[src/rtl/cascade_counter.sv]
// cascade_counter
//
// Chain of STAGES modulo counters, WIDTH bits each. Stage 0 moves by STEP per
// enabled cycle; every higher stage moves by one when all stages below it
// carry (up) or borrow (down). Used for grid scanning and display timing.
//
// Parameters
//   STAGES       number of cascaded stages (1..8)
//   WIDTH        bits per stage
//   MAX_VALUES   packed per-stage modulus (exclusive), stage i at [i*WIDTH +: WIDTH]
//   RESET_VALUES packed per-stage reset value
//   STEP         stage-0 increment/decrement, 1 <= STEP < modulus of stage 0
//
// Ports
//   clk         clock, rising edge
//   reset       synchronous active-high reset, highest priority
//   enable      advance the chain this cycle
//   up          1 = count up, 0 = count down
//   load        parallel load of load_value (wins over enable)
//   load_value  packed load data, same layout as count
//   count       registered stage values
//   carry       combinational per-stage carry/borrow-out in the current direction
//   done        registered one-cycle pulse after the whole chain wraps

module cascade_counter #(
    parameter int unsigned                STAGES       = 2,
    parameter int unsigned                WIDTH        = 8,
    parameter logic [STAGES*WIDTH-1:0]    MAX_VALUES   = {8'd48, 8'd64},
    parameter logic [STAGES*WIDTH-1:0]    RESET_VALUES = '0,
    parameter int unsigned                STEP         = 1
) (
    input  logic                      clk,
    input  logic                      reset,
    input  logic                      enable,
    input  logic                      up,
    input  logic                      load,
    input  logic [STAGES*WIDTH-1:0]   load_value,
    output logic [STAGES*WIDTH-1:0]   count,
    output logic [STAGES-1:0]         carry,
    output logic                      done
);

    // Stage arithmetic is one bit wider than a stage so c + s never overflows
    // even when the modulus is close to 2^WIDTH.
    localparam logic [WIDTH:0] StepExt = (WIDTH+1)'(STEP);
    localparam logic [WIDTH:0] OneExt  = {{WIDTH{1'b0}}, 1'b1};

    logic [STAGES*WIDTH-1:0] count_q, count_d;
    logic                    done_q, done_d;

    // Per-stage temporaries, recomputed for each stage inside the loop.
    logic [WIDTH:0]   c_ext, m_ext, s_ext;
    logic [WIDTH:0]   sum_up, nxt_up, nxt_dn;
    logic             wrap_up, wrap_dn;
    logic [WIDTH-1:0] stage_next;
    logic [WIDTH-1:0] ld_slice;
    logic             chain;

    always_comb begin
        count_d    = count_q;
        done_d     = 1'b0;
        carry      = '0;
        chain      = 1'b1;
        c_ext      = '0;
        m_ext      = '0;
        s_ext      = '0;
        sum_up     = '0;
        nxt_up     = '0;
        nxt_dn     = '0;
        wrap_up    = 1'b0;
        wrap_dn    = 1'b0;
        stage_next = '0;
        ld_slice   = '0;
        for (int i = 0; i < STAGES; i++) begin
            c_ext   = {1'b0, count_q[i*WIDTH +: WIDTH]};
            m_ext   = {1'b0, MAX_VALUES[i*WIDTH +: WIDTH]};
            s_ext   = (i == 0) ? StepExt : OneExt;

            sum_up  = c_ext + s_ext;
            wrap_up = (sum_up >= m_ext);
            wrap_dn = (c_ext < s_ext);
            nxt_up  = wrap_up ? (sum_up - m_ext) : sum_up;
            nxt_dn  = wrap_dn ? (c_ext + m_ext - s_ext) : (c_ext - s_ext);
            stage_next = WIDTH'(up ? nxt_up : nxt_dn);

            // Out-of-range load slices are folded back into range. This is the
            // defined behaviour for STEP == 1; for larger steps such a load is
            // illegal and gets the same folding rather than an undefined state.
            ld_slice = load_value[i*WIDTH +: WIDTH];
            if (load) begin
                count_d[i*WIDTH +: WIDTH] = ld_slice % MAX_VALUES[i*WIDTH +: WIDTH];
            end else if (enable && chain) begin
                // chain here is the AND of all lower-stage carries.
                count_d[i*WIDTH +: WIDTH] = stage_next;
            end

            chain    = chain & (up ? wrap_up : wrap_dn);
            carry[i] = chain;
        end
        // After the loop chain is the full-chain wrap flag.
        if (!load && enable) begin
            done_d = chain;
        end
    end

    always_ff @(posedge clk) begin
        if (reset) begin
            count_q <= RESET_VALUES;
            done_q  <= 1'b0;
        end else begin
            count_q <= count_d;
            done_q  <= done_d;
        end
    end

    assign count = count_q;
    assign done  = done_q;

endmodule
[config.mk]
export PLATFORM = ihp-sg13g2
export DESIGN_NAME = cascade_counter
export DESIGN_NICKNAME = d
export VERILOG_FILES = /design/src/rtl/cascade_counter.sv
export SDC_FILE = /design/constraint.sdc
export NUM_CORES = 1
export LEC_CHECK = 0
export ABC_AREA = 1
export BUFFER_PORTS_ARGS = -buffer_cell sg13g2_buf_2
export CAP_MARGIN = 20
export CORE_UTILIZATION = 49
export DETAILED_ROUTE_END_ITERATION = 10
export GPL_TIMING_DRIVEN = 0
export PLACE_DENSITY_LB_ADDON = 0.25
export SYNTH_ARGS = -nofsm -noshare
export SYNTH_HDL_FRONTEND = slang
export SYNTH_SLANG_ARGS = --single-unit
[constraint.sdc]
create_clock -name clk -period 1.1 [get_ports clk]
set_input_delay 0.22 -clock clk [delete_from_list [all_inputs] [get_ports clk]]
set_output_delay 0.22 -clock clk [all_outputs]
set_load 0.005 [all_outputs]
## Yosys cells after proc, flatten, opt, wreduce, memory -nomap -nowiden

Cells that the tools add are included.

- Bits in registers: 17
- Latch bits: 0
- Memory bits (writable): 0
- Bits in read-only memories: 0
- Output and inout bits: 19
- Logic and storage cells: 40
- Memories: 0

- Add/subtract/negate cells: 10
- $mul: 0
- Divide/modulo/power cells: 1
- $lt $le $gt $ge: 4
- Equal/unequal tests: 0
- Shift operators: 0
- Multiplexer cells: 12
- Bitwise operators: 2
- Reduce and logical (&&, ||, !) cells: 7

Operators by type and width:

| kind | count |
|---|---|
| 8-bit two-way mux | 8 |
| 8-bit by 1-bit subtractor with 8-bit output, second input constant | 4 |
| 8-bit by 1-bit adder with 9-bit output, second input constant | 2 |
| 8-bit by 1-bit less-than comparator with 1-bit output, second input constant | 2 |
| 6-bit two-way mux | 2 |
| 9-bit by 6-bit >= comparator with 1-bit output, second input constant | 1 |
| 9-bit by 7-bit >= comparator with 1-bit output, second input constant | 1 |
| 8-bit by 6-bit adder with 8-bit output, second input constant | 1 |
| 8-bit by 7-bit adder with 8-bit output, second input constant | 1 |
| 8-bit by 6-bit modulo with 8-bit output, second input constant | 1 |
| 8-bit by 6-bit subtractor with 8-bit output, second input constant | 1 |
| 8-bit by 7-bit subtractor with 8-bit output, second input constant | 1 |
| 2-bit nonzero test | 2 |
| 2-bit OR reduction | 2 |
| 1-bit logical AND | 2 |
| 1-bit two-way mux | 2 |
| 1-bit AND | 1 |
| 1-bit logical NOT | 1 |
| 1-bit NOT | 1 |

## Logic depth before layout (Yosys ltp)

Gate-level depths: netlist of run 1.

- Depth in word-level cells: 6
- Mapped depth: 11
- Gate-level depth less buffers: 11

## Worst setup path after synthesis of run 1

No wires, ideal clock.

- Path type: register to output
- Start point: reg count_q[9] (netlist: count[9])
- End point: out carry[1]
- Data arrival time: 871 ps
- Data required time: 880 ps
- Path slack: 9 ps
- Cell stages (with the launch flop): 10
- Cell sequence: dfrbpq_1 nand2_2 nor2_1 nor2_1 nor2_1 nor2_2 nand3_1 o21ai_1 nor2_1 buf_1

- Cells in the longest elaborated chain, start to end: 4
- Elaborated cells between the ends (all ways): 5
- Classes of those cells: 1 x add/sub; 2 x order compare; 1 x mux; 1 x bitwise

RTL lines:

| what | RTL line | text |
|---|---|---|
| from (decl) | 48 | `logic [STAGES*WIDTH-1:0] count_q, count_d;` |
| from (signal assigned) | 111 | `count_q <= count_d;` |
| 8-bit by 1-bit adder with 9-bit output | 79 | `sum_up = c_ext + s_ext;` |
| 9-bit by 6-bit >= comparator with 1-bit output | 80 | `wrap_up = (sum_up >= m_ext);` |
| 1-bit two-way mux (*) | 97 | `chain = chain & (up ? wrap_up : wrap_dn);` |
| 1-bit AND (*) | 97 |  |
| to (decl) | 39 | `output logic [STAGES-1:0] carry,` |

Mark *: on every way between the ends. The rest lies on a longest branch, timed or not.

## Worst setup path after layout of run 1

- Start point: reg count_q[11] (netlist: count[11])
- End point: reg done_q (netlist: done)

- Cells in the longest elaborated chain, start to end: 4
- Elaborated cells between the ends (all ways): 5
- Classes of those cells: 1 x add/sub; 2 x order compare; 1 x mux; 1 x bitwise

RTL lines:

| what | RTL line | text |
|---|---|---|
| 8-bit by 1-bit adder with 9-bit output | 79 |  |
| 9-bit by 6-bit >= comparator with 1-bit output | 80 |  |
| 1-bit two-way mux (*) | 97 |  |
| 1-bit AND (*) | 97 |  |
| to (signal assigned) | 112 | `done_q <= done_d;` |
| to (decl) | 49 | `logic done_q, done_d;` |

Marked as above.
A chain may end at the register's enable or synchronous reset.

==> results of run 1 <==
## worst max-delay path by stage
stage / slack (ps) / cells after the start / to
after floorplan: 9 / 9 / carry[1]
after global placement: -220 / 7 / carry[1]
after detailed placement: -210 / 7 / carry[1]
after CTS: -120 / 6 / carry[1]
after global routing: -250 / 9 / done
final: -180 / 12 / done
## report_power, final
part           switching [W]  internal, W
registers          0.0000263     0.000889
clock network       0.000166     0.000175
logic               0.000228     0.000178
## registers in the layout, summed over array words and instances, names as in the netlist
register and count:
count 16, done 1
## cells in the final DEF, fill, tap and decap left out
master	n
a21o_1	4
a21oi_1	19
a21oi_2	1
a22oi_1	7
and2_1	1
buf_1	45
buf_2	38
buf_4	5
buf_8	1
dfrbpq_1	6
dfrbpq_2	11
inv_1	19
inv_2	5
inv_4	1
nand2_1	30
nand2_2	12
nand3_1	22
nand3b_1	3
nand4_1	1
nor2_1	17
nor2_2	12
nor2b_1	7
nor3_1	5
nor3_2	2
nor4_2	1
o21ai_1	16
tiehi	17
xnor2_1	6
## worst register-to-register path, delay by kind of cell (launching register included)
kind | cells | stage delay, ps
compound gates | 1 | 100
buf+inv | 4 | 310
flops | 1 | 210
simple gates | 7 | 520
## cell type report
type / count / area share
Clock inverter: 3 / 0.00471
Tie cell: 17 / 0.0356
Inverter: 22 / 0.0388
Sequential cell: 17 / 0.246
Clock buffer: 5 / 0.0210
Multi-Input combinational cell: 166 / 0.453
Buffer: 5 / 0.0115
Timing Repair Buffer: 79 / 0.189
## stage by stage
step / setup TNS, ps / cells / util / total power [W] / instance area, µm²
floorplan: 0 / 228 / - / 0.00113 / 2640
global placement: -922 / 262 / 0.606 / 0.00122 / 2950
detailed placement: -1400 / 268 / 0.615 / 0.00124 / 2990
CTS: -606 / 310 / 0.701 / 0.00164 / 3410
global route: -2380 / 314 / 0.712 / 0.00175 / 3460
finish: -1240 / 314 / 0.712 / 0.00166 / 3460
## kinds of logic (layout without fill, tap and decap cells)
group,Yosys count,in the layout,synth area share
buffers and inverters,28,114,0.0683
XOR/XNOR,6,6,0.0345
other,1,17,0.00287
AO/OA/AOI/OAI,47,47,0.180
AND/OR/NAND/NOR,113,113,0.385
flip-flops,17,17,0.330
## per-layer routing
metal | GRT usage | vias to the layer above | share of wire
Metal1 | - | 908 | -
Metal2 | 0.205 | 783 | 0.54
Metal3 | 0.121 | 49 | 0.42
Metal4 | 0.00214 | 4 | 0.040
Metal5 | 0 | - | 0.0030
## timing repair
item,in CTS,in global routing
gates resized for setup,27,5
endpoints found under the setup margin,11,15
setup buffers,39,6
pin swaps,13,11
==> results.json, run 1 <==
{
  "whs_ps": 167,
  "fin_ws_ps": -183,
  "multi_input_area_um2": 1570,
  "crit_path_start_kind": "flip-flop",
  "cts_tree": "built",
  "yosysWarnings": 1,
  "synth_area_leaders": "dfrbpq_1 (33%), nand2_1 (10%), nand3_1 (7.9%)",
  "synth_cell_type_count": 23,
  "portBuffers": 34,
  "synthFlopType": "dfrbpq_1",
  "post-place-ws_ps": -211,
  "post-route-period-util": 1.17,
  "drt-total-wl_um": 6310,
  "wire_per_inst_um": 20.1,
  "violations": "setup timing",
  "nFillCells": 242,
  "via_per_inst": 5.55,
  "max-slew-margin-rel": 0.874,
  "clockBufferDepth": 2,
  "leakage_nw": 109,
  "vdd_drop_max_v": 0.0101,
  "syn_area_um2": 2530,
  "hold_class": "input pin to flip-flop",
  "drv_slew": 0,
  "holdPathEnd": "count[2]",
  "avgSynthCellArea_um2": 11.9,
  "slowest_delay_ps": 210,
  "antenna_found_initial": 0,
  "arrival_ps": 1330,
  "skew_ps": 3.68,
  "cpLargestDelayFamily": "simple AND/OR/NAND/NOR gates",
  "ys_top_cells_by_count": "nand2_1 (35), nor2_1 (23), nand3_1 (22)",
  "vias": 1744,
  "min_period_ps": 1280,
  "r2r_start": "count[11]",
  "drv_fanout": 0,
  "gp_congestion": 0.508,
  "grt_pass1_wl_um": 10200,
  "r2r.worst_path.cells": 12,
  "synth_top_area_share": 0.330,
  "hold_viol_final": 0,
  "synth_top_area_cell": "dfrbpq_1",
  "cts_sinks": 17,
  "dpl.hpwl_um": 4320,
  "nets": 334,
  "cts_root_buf": "buf_4",
  "die_area_um2": 11400,
  "grt_usage": 0.0793,
  "cts-htree-levels": 2,
  "clkLatencyLatePin_ps": 190,
  "core_um2": 4870,
  "ys_seq_area_frac": 0.330,
  "critical_path_required_ps": 1140,
  "worst_pin_slew_ps": 316,
  "yosysMostFrequentCell": "nand2_1",
  "fmax_mhz": 779,
  "cp_common_cell": "buf_1",
  "seqCellArea_um2": 853,
  "initial_core_util": 0.519,
  "crit_path_max_fanout": 3,
  "drt_pass1_iterations": 4,
  "rsz0062_at_grt": "true",
  "die_x_um": 107,
  "cts_buffers": 5,
  "hold_depth": 2,
  "clk_pin_slew_ps": 40,
  "hold_start": "reset",
  "drc_errors": 0,
  "path_cells": "nand2_2, nor2_2, nor2_1, nor2_2, nor2_2, nand3_1, o21ai_1, buf_1, buf_1, buf_1, buf_1, nor4_2",
  "rows": 18,
  "rrSetupSlack_ps": -180,
  "drive_gt1_frac": 0.283,
  "crit_slowest_cell": "dfrbpq_2",
  "wl_metal2_um": 3390,
  "syn_to_final_growth_pct": 37.1,
  "final_antenna_net_count": 0,
  "wl_metal3_um": 2640,
  "p_per_area_nw_per_um2": 480,
  "diodes": 0,
  "worstSetupPathType": "flip-flop to flip-flop",
  "syn_inst": 212,
  "reg2reg_to": "done",
  "drv_cap": 0,
  "grt_max_degree": 9,
  "die_h_um": 107,
  "status": "finished, violations left",
  "ios": 40,
  "cts_hold_repair.buffers": 0,
  "cp-end-kind": "flip-flop",
  "first_global_vias": 1776,
  "setup_viol": 12,
  "tapCellCount": 0,
  "wl_metal4_um": 255,
  "ys_seq_elements": 17,
  "path_buf_inv": 4,
  "drtIter0Drc": 142,
  "gr-total-overflow": 0,
  "cp-startpoint": "count[11]"
}
No activity file was read; power rests on OpenSTA's default activity.
==> run 2, diff against run 1 <==
- CORE_ASPECT_RATIO: not set -> 0.9
==> run 2 against run 1 <==
The flow still finishes with violations (setup timing). Clock-buffer cell count stayed put. Hold slack better by 4.3 ps. Global-route usage is 0.36 points higher. Die area hardly changed. Flip-flop and latch count stayed put. First-iteration DRC count is 12% lower. Sequential share of layout area is 0.57 points lower. Design area is 2.1% higher. Register-to-register slack worse by 20 ps. Critical path type is now flip-flop to output pin. Largest power group unchanged.
==> results.json, run 2 (same netlist as run 1, synthesis figures left out) <==
{
  "skew_ps": 5.57,
  "cts_root_buf": "buf_4",
  "vdd_drop_max_v": 0.00469,
  "initial_core_util": 0.522,
  "core_um2": 4840,
  "p_per_area_nw_per_um2": 479,
  "final_antenna_net_count": 0,
  "cts_hold_repair.buffers": 0,
  "place_inst": 268,
  "cts_sinks": 17,
  "ios": 40,
  "drt_pass1_iterations": 4,
  "grt_max_degree": 9,
  "violations": "setup timing",
  "hold_viol_final": 0,
  "setup_viol": 12,
  "drv_cap": 0,
  "post-place-ws_ps": -229,
  "grt_pass1_wl_um": 10700,
  "pwr-share-comb": 0.256,
  "worst_pin_slew_ps": 298,
  "fmax_mhz": 744,
  "largest_register_ffs": 16,
  "internal-power_w": 0.00126,
  "wl_metal3_um": 2630,
  "fin_ws_ps": -245,
  "crit_path_start_kind": "flip-flop",
  "grt_usage": 0.0829,
  "clockBufferDepth": 2,
  "drv_fanout": 0,
  "syn_to_final_growth_pct": 40.1,
  "wl_metal4_um": 593,
  "arrival_ps": 1120,
  "gp_congestion": 0.495,
  "cts-htree-levels": 2,
  "drt-total-wl_um": 6580,
  "cp-end-kind": "output pin",
  "cts_buffers": 5,
  "drc_errors": 0,
  "critical_path_required_ps": 880,
  "dpl.hpwl_um": 4410,
  "layout_common_cells": "buf_2 (40), buf_1 (39), nand2_1 (30)",
  "first_global_vias": 1788,
  "seqPwrFrac": 0.541,
  "clkLatencyLatePin_ps": 190,
  "fin_util": 0.731,
  "drv_slew": 0,
  "die_h_um": 103,
  "crit_path_max_fanout": 3,
  "worstSetupPathType": "flip-flop to output pin",
  "min_period_ps": 1340,
  "p_sw_w": 0.000432,
  "final_common_cell": "buf_2",
  "portBuffers": 34,
  "rows": 17,
  "drtIter0Drc": 125,
  "status": "finished, violations left",
  "die_area_um2": 11400,
  "wl_metal2_um": 3310,
  "via_per_inst": 5.67,
  "swShare": 0.255,
  "whs_ps": 171,
  "wire_per_inst_um": 21.0,
  "diodes": 0,
  "die_x_um": 111,
  "tapCellCount": 0,
  "drive_gt1_frac": 0.315,
  "clk_pin_slew_ps": 40,
  "final_area_um2": 3540,
  "gr-total-overflow": 0,
  "rsz0062_at_grt": "true",
  "vias": 1780,
  "rrSetupSlack_ps": -200,
  "leakage_nw": 102,
  "power.share.clock": 0.203,
  "post-route-period-util": 1.22,
  "hold_class": "input pin to flip-flop",
  "nets": 334,
  "max-slew-margin-rel": 0.881,
  "antenna_found_initial": 0,
  "cts_tree": "built",
  "placed_cell_area_um2": 2990,
  "fin_cells": 314
}
## run 2: cell types whose count changed in the layout (fill, tap and decap cells not counted), moves of 2 or more
cell,delta
nor2_1,-2
buf_8,+3
nor2_2,+2
inv_2,+2
a21oi_2,+2
buf_1,-6
buf_2,+2
a21oi_1,-2
## run 2: area by class of cell
cell class | instances | area, µm²
inverters | 22 | 132
clock inverters | 3 | 16.3
repair buffers | 79 | 715
tie cells | 17 | 123
fillers | 253 | 1300
clock buffers | 5 | 72.6
multi-input cells | 166 | 1590
plain buffers | 5 | 39.9
flip-flops and latches | 17 | 851
## run 2: stage by stage
stage,power [W],setup TNS [ps]
after CTS,0.00165,-1030
after floorplan,0.00113,0
after detailed placement,0.00124,-1570
final,0.00169,-1730
after global placement,0.00122,-939
after global routing,0.00178,-3030
## run 2: power groups by stage
stage | registers, W | logic [W] | clock network, W
2_1_floorplan | 0.000918 | 0.000212 | 0
3_3_place_gp | 0.000923 | 0.000300 | 0
3_5_place_dp | 0.000924 | 0.000313 | 0
4_1_cts | 0.000915 | 0.000388 | 0.000346
5_1_grt | 0.000918 | 0.000484 | 0.000383
6_report | 0.000915 | 0.000434 | 0.000344
## run 2: final timing paths
| check | from | cells past startpoint | to |
|---|---|---|---|
| max | count[2] | 9 | carry[1] |
| min reg2reg | count[7] | 2 | count[7] |
| max reg2reg | count[2] | 11 | count[9] |
| min | reset | 2 | count[2] |
## run 2: critical path, stage by stage, from the launching register on
cell	delay, ps
dfrbpq_2	200
nor2_2	60
nand3_1	130
nor2_2	100
buf_1	100
nand3_1	90
nand2_2	70
inv_2	50
nor2_2	60
buf_2	80
## run 2: repair_timing
action	in CTS	in global routing
endpoints found under the setup margin	11	16
resized for setup	19	24
pin swaps	15	16
setup buffers	54	9
## run 2: metal layers
metal   share of wire  track usage  vias up
Metal1              -            -      914
Metal2           0.50        0.217      761
Metal3           0.40        0.125      100
Metal4          0.090      0.00168        5
Metal5         0.0061            0        -
==> run 3, diff against run 2 <==
- ABC_AREA: 1 -> 0
- CORE_UTILIZATION: 49 -> 50
- PLACE_DENSITY: not set -> 0.78
- PLACE_DENSITY_LB_ADDON: 0.25 -> not set
==> run 3 against run 2 <==
The flow still finishes with violations (setup timing). Core utilization decreased by 0.66 points. Synthesized area up 4.5%. Die area increased by 1.6%. Clock power barely moved. Flip-flop and latch count did not move. Hold slack gained 36 ps. Maximum frequency increased by 2.5%. Combinational power down 17%. Non-clock buffer count is 2 higher.
==> results.json, run 3 <==
{
  "final_antenna_net_count": 0,
  "core_um2": 4900,
  "rows": 17,
  "drtIter0Drc": 123,
  "fin_ws_ps": -211,
  "max-slew-margin-rel": 0.856,
  "yosysWarnings": 1,
  "ys_seq_elements": 17,
  "hold_class": "input pin to flip-flop",
  "min_period_ps": 1310,
  "wl_metal2_um": 3150,
  "drv_fanout": 0,
  "r2r.worst_path.cells": 9,
  "pwr-share-comb": 0.224,
  "p_per_area_nw_per_um2": 453,
  "drv_cap": 0,
  "fin_util": 0.724,
  "via_per_inst": 5.95,
  "drt-total-wl_um": 6430,
  "cts_buffers": 5,
  "path_cells": "buf_8, nor4_2, buf_1, buf_2, nand4_1, buf_4, a22oi_1, mux2_1, o21ai_1",
  "synthFlopType": "dfrbpq_1",
  "cp-end-kind": "flip-flop",
  "drt_pass1_iterations": 4,
  "internal-power_w": 0.00124,
  "worst_pin_slew_ps": 361,
  "vdd_drop_max_v": 0.00309,
  "wl_metal4_um": 508,
  "swShare": 0.229,
  "largest_register_ffs": 16,
  "drv_slew": 0,
  "ios": 40,
  "vias": 1683,
  "initial_core_util": 0.538,
  "p_sw_w": 0.000368,
  "worstSetupPathType": "flip-flop to flip-flop",
  "dpl.hpwl_um": 4250,
  "whs_ps": 207,
  "first_global_vias": 1683,
  "clockBufferDepth": 2,
  "die_h_um": 104,
  "diodes": 0,
  "final_common_cell": "buf_2",
  "yosysMostFrequentCell": "nand2_1",
  "wire_per_inst_um": 22.7,
  "hold_depth": 3,
  "cts-htree-levels": 2,
  "hold_viol_final": 0,
  "skew_ps": 7.65,
  "ys_seq_area_frac": 0.315,
  "fmax_mhz": 763,
  "crit_path_max_fanout": 5,
  "critical_path_required_ps": 1160,
  "ys_top_cells_by_count": "nand2_1 (19), dfrbpq_1 (17), o21ai_1 (16)",
  "die_area_um2": 11600,
  "post-place-ws_ps": -420,
  "clk_pin_slew_ps": 40,
  "avgSynthCellArea_um2": 14.2,
  "syn_inst": 186,
  "synth_top_area_share": 0.315,
  "cts_tree": "built",
  "layout_common_cells": "buf_2 (43), buf_1 (32), nand2_1 (18)",
  "post-route-period-util": 1.19,
  "gr-total-overflow": 0,
  "synth_cell_type_count": 34,
  "antenna_found_initial": 0,
  "status": "finished, violations left",
  "syn_area_um2": 2640,
  "tapCellCount": 0,
  "grt_usage": 0.0778,
  "drc_errors": 0,
  "clkLatencyLatePin_ps": 190,
  "cts_root_buf": "buf_4",
  "slowest_delay_ps": 210,
  "power.share.clock": 0.213,
  "crit_path_start_kind": "flip-flop",
  "setup_viol": 14,
  "grt_pass1_wl_um": 10200,
  "total_power_w": 0.00161,
  "cts_sinks": 17,
  "synth_area_leaders": "dfrbpq_1 (32%), mux2_1 (6.9%), o21ai_1 (5.5%)",
  "rsz0062_at_grt": "true",
  "die_x_um": 112,
  "syn_to_final_growth_pct": 34.5,
  "portBuffers": 35,
  "leakage_nw": 105,
  "gp_congestion": 0.479,
  "grt_max_degree": 9,
  "drive_gt1_frac": 0.283,
  "arrival_ps": 1370,
  "synth_top_area_cell": "dfrbpq_1",
  "violations": "setup timing",
  "wl_metal3_um": 2760,
  "seqPwrFrac": 0.563,
  "crit_slowest_cell": "dfrbpq_2",
  "nets": 303
}
## run 3: power groups by stage
stage / registers [W] / clock network, W / logic [W]
finish: 0.000906 / 0.000342 / 0.000361
global route: 0.000909 / 0.000380 / 0.000397
CTS: 0.000904 / 0.000348 / 0.000348
detailed placement: 0.000906 / 0 / 0.000307
global placement: 0.000907 / 0 / 0.000289
floorplan: 0.000903 / 0 / 0.000206
## run 3: routing by layer
layer | vias up | share of wire | track usage
Metal5 | - | 0.00093 | 0
Metal1 | 854 | - | -
Metal4 | 2 | 0.079 | 0.00454
Metal2 | 741 | 0.49 | 0.196
Metal3 | 86 | 0.43 | 0.121
## run 3: cell type report
class                   instances  area (µm²)
clock buffers                   5        72.6
repair buffers                 78         740
fillers                       252        1350
multi-input cells             150        1640
flip-flops and latches         17         847
clock inverters                 3        16.3
tie cells                      17         123
inverters                       5        27.2
plain buffers                   8        87.1
## run 3: path summary, 6_finish.rpt
kind                       start         to  slack (ps)
setup / recovery        count[0]  count[10]        -210
hold / removal    load_value[10]  count[10]         210
setup reg to reg        count[0]  count[10]        -210
hold reg to reg         count[7]   count[7]         320
## run 3: stage by stage
step | TNS, ps | area [µm²] | cells
CTS | -1660 | 3540 | 278
finish | -1940 | 3550 | 283
global placement | -1540 | 3100 | 237
floorplan | -61.5 | 2780 | 202
detailed placement | -4550 | 3200 | 252
global route | -3560 | 3550 | 283
## run 3: what timing repair did
action | CTS | global route
setup buffers | 25 | 6
setup endpoints to repair | 16 | 16
gates cloned | 0 | 0
hold buffers | 0 | 0
pin swaps | 11 | 8
gates resized for setup | 33 | 6
## run 3: critical path: cells and delay by family (launching register included)
| kind | cells | cell delay (ps) |
|---|---|---|
| buf+inv | 4 | 410 |
| flops | 1 | 210 |
| mux | 1 | 190 |
| simple gates | 2 | 220 |
| compound gates | 2 | 160 |
## run 3: cell families (layout without fill, tap and decap cells)
family / Yosys count / count (layout) / synth area share
AOI/OAI and AO/OA: 37 / 37 / 0.138
DFF: 17 / 17 / 0.315
and+or+nand+nor: 95 / 95 / 0.353
xor gates and xnor gates: 8 / 8 / 0.0440
buffers and inverters: 18 / 99 / 0.0777
muxes: 10 / 10 / 0.0687
other: 1 / 17 / 0.00275
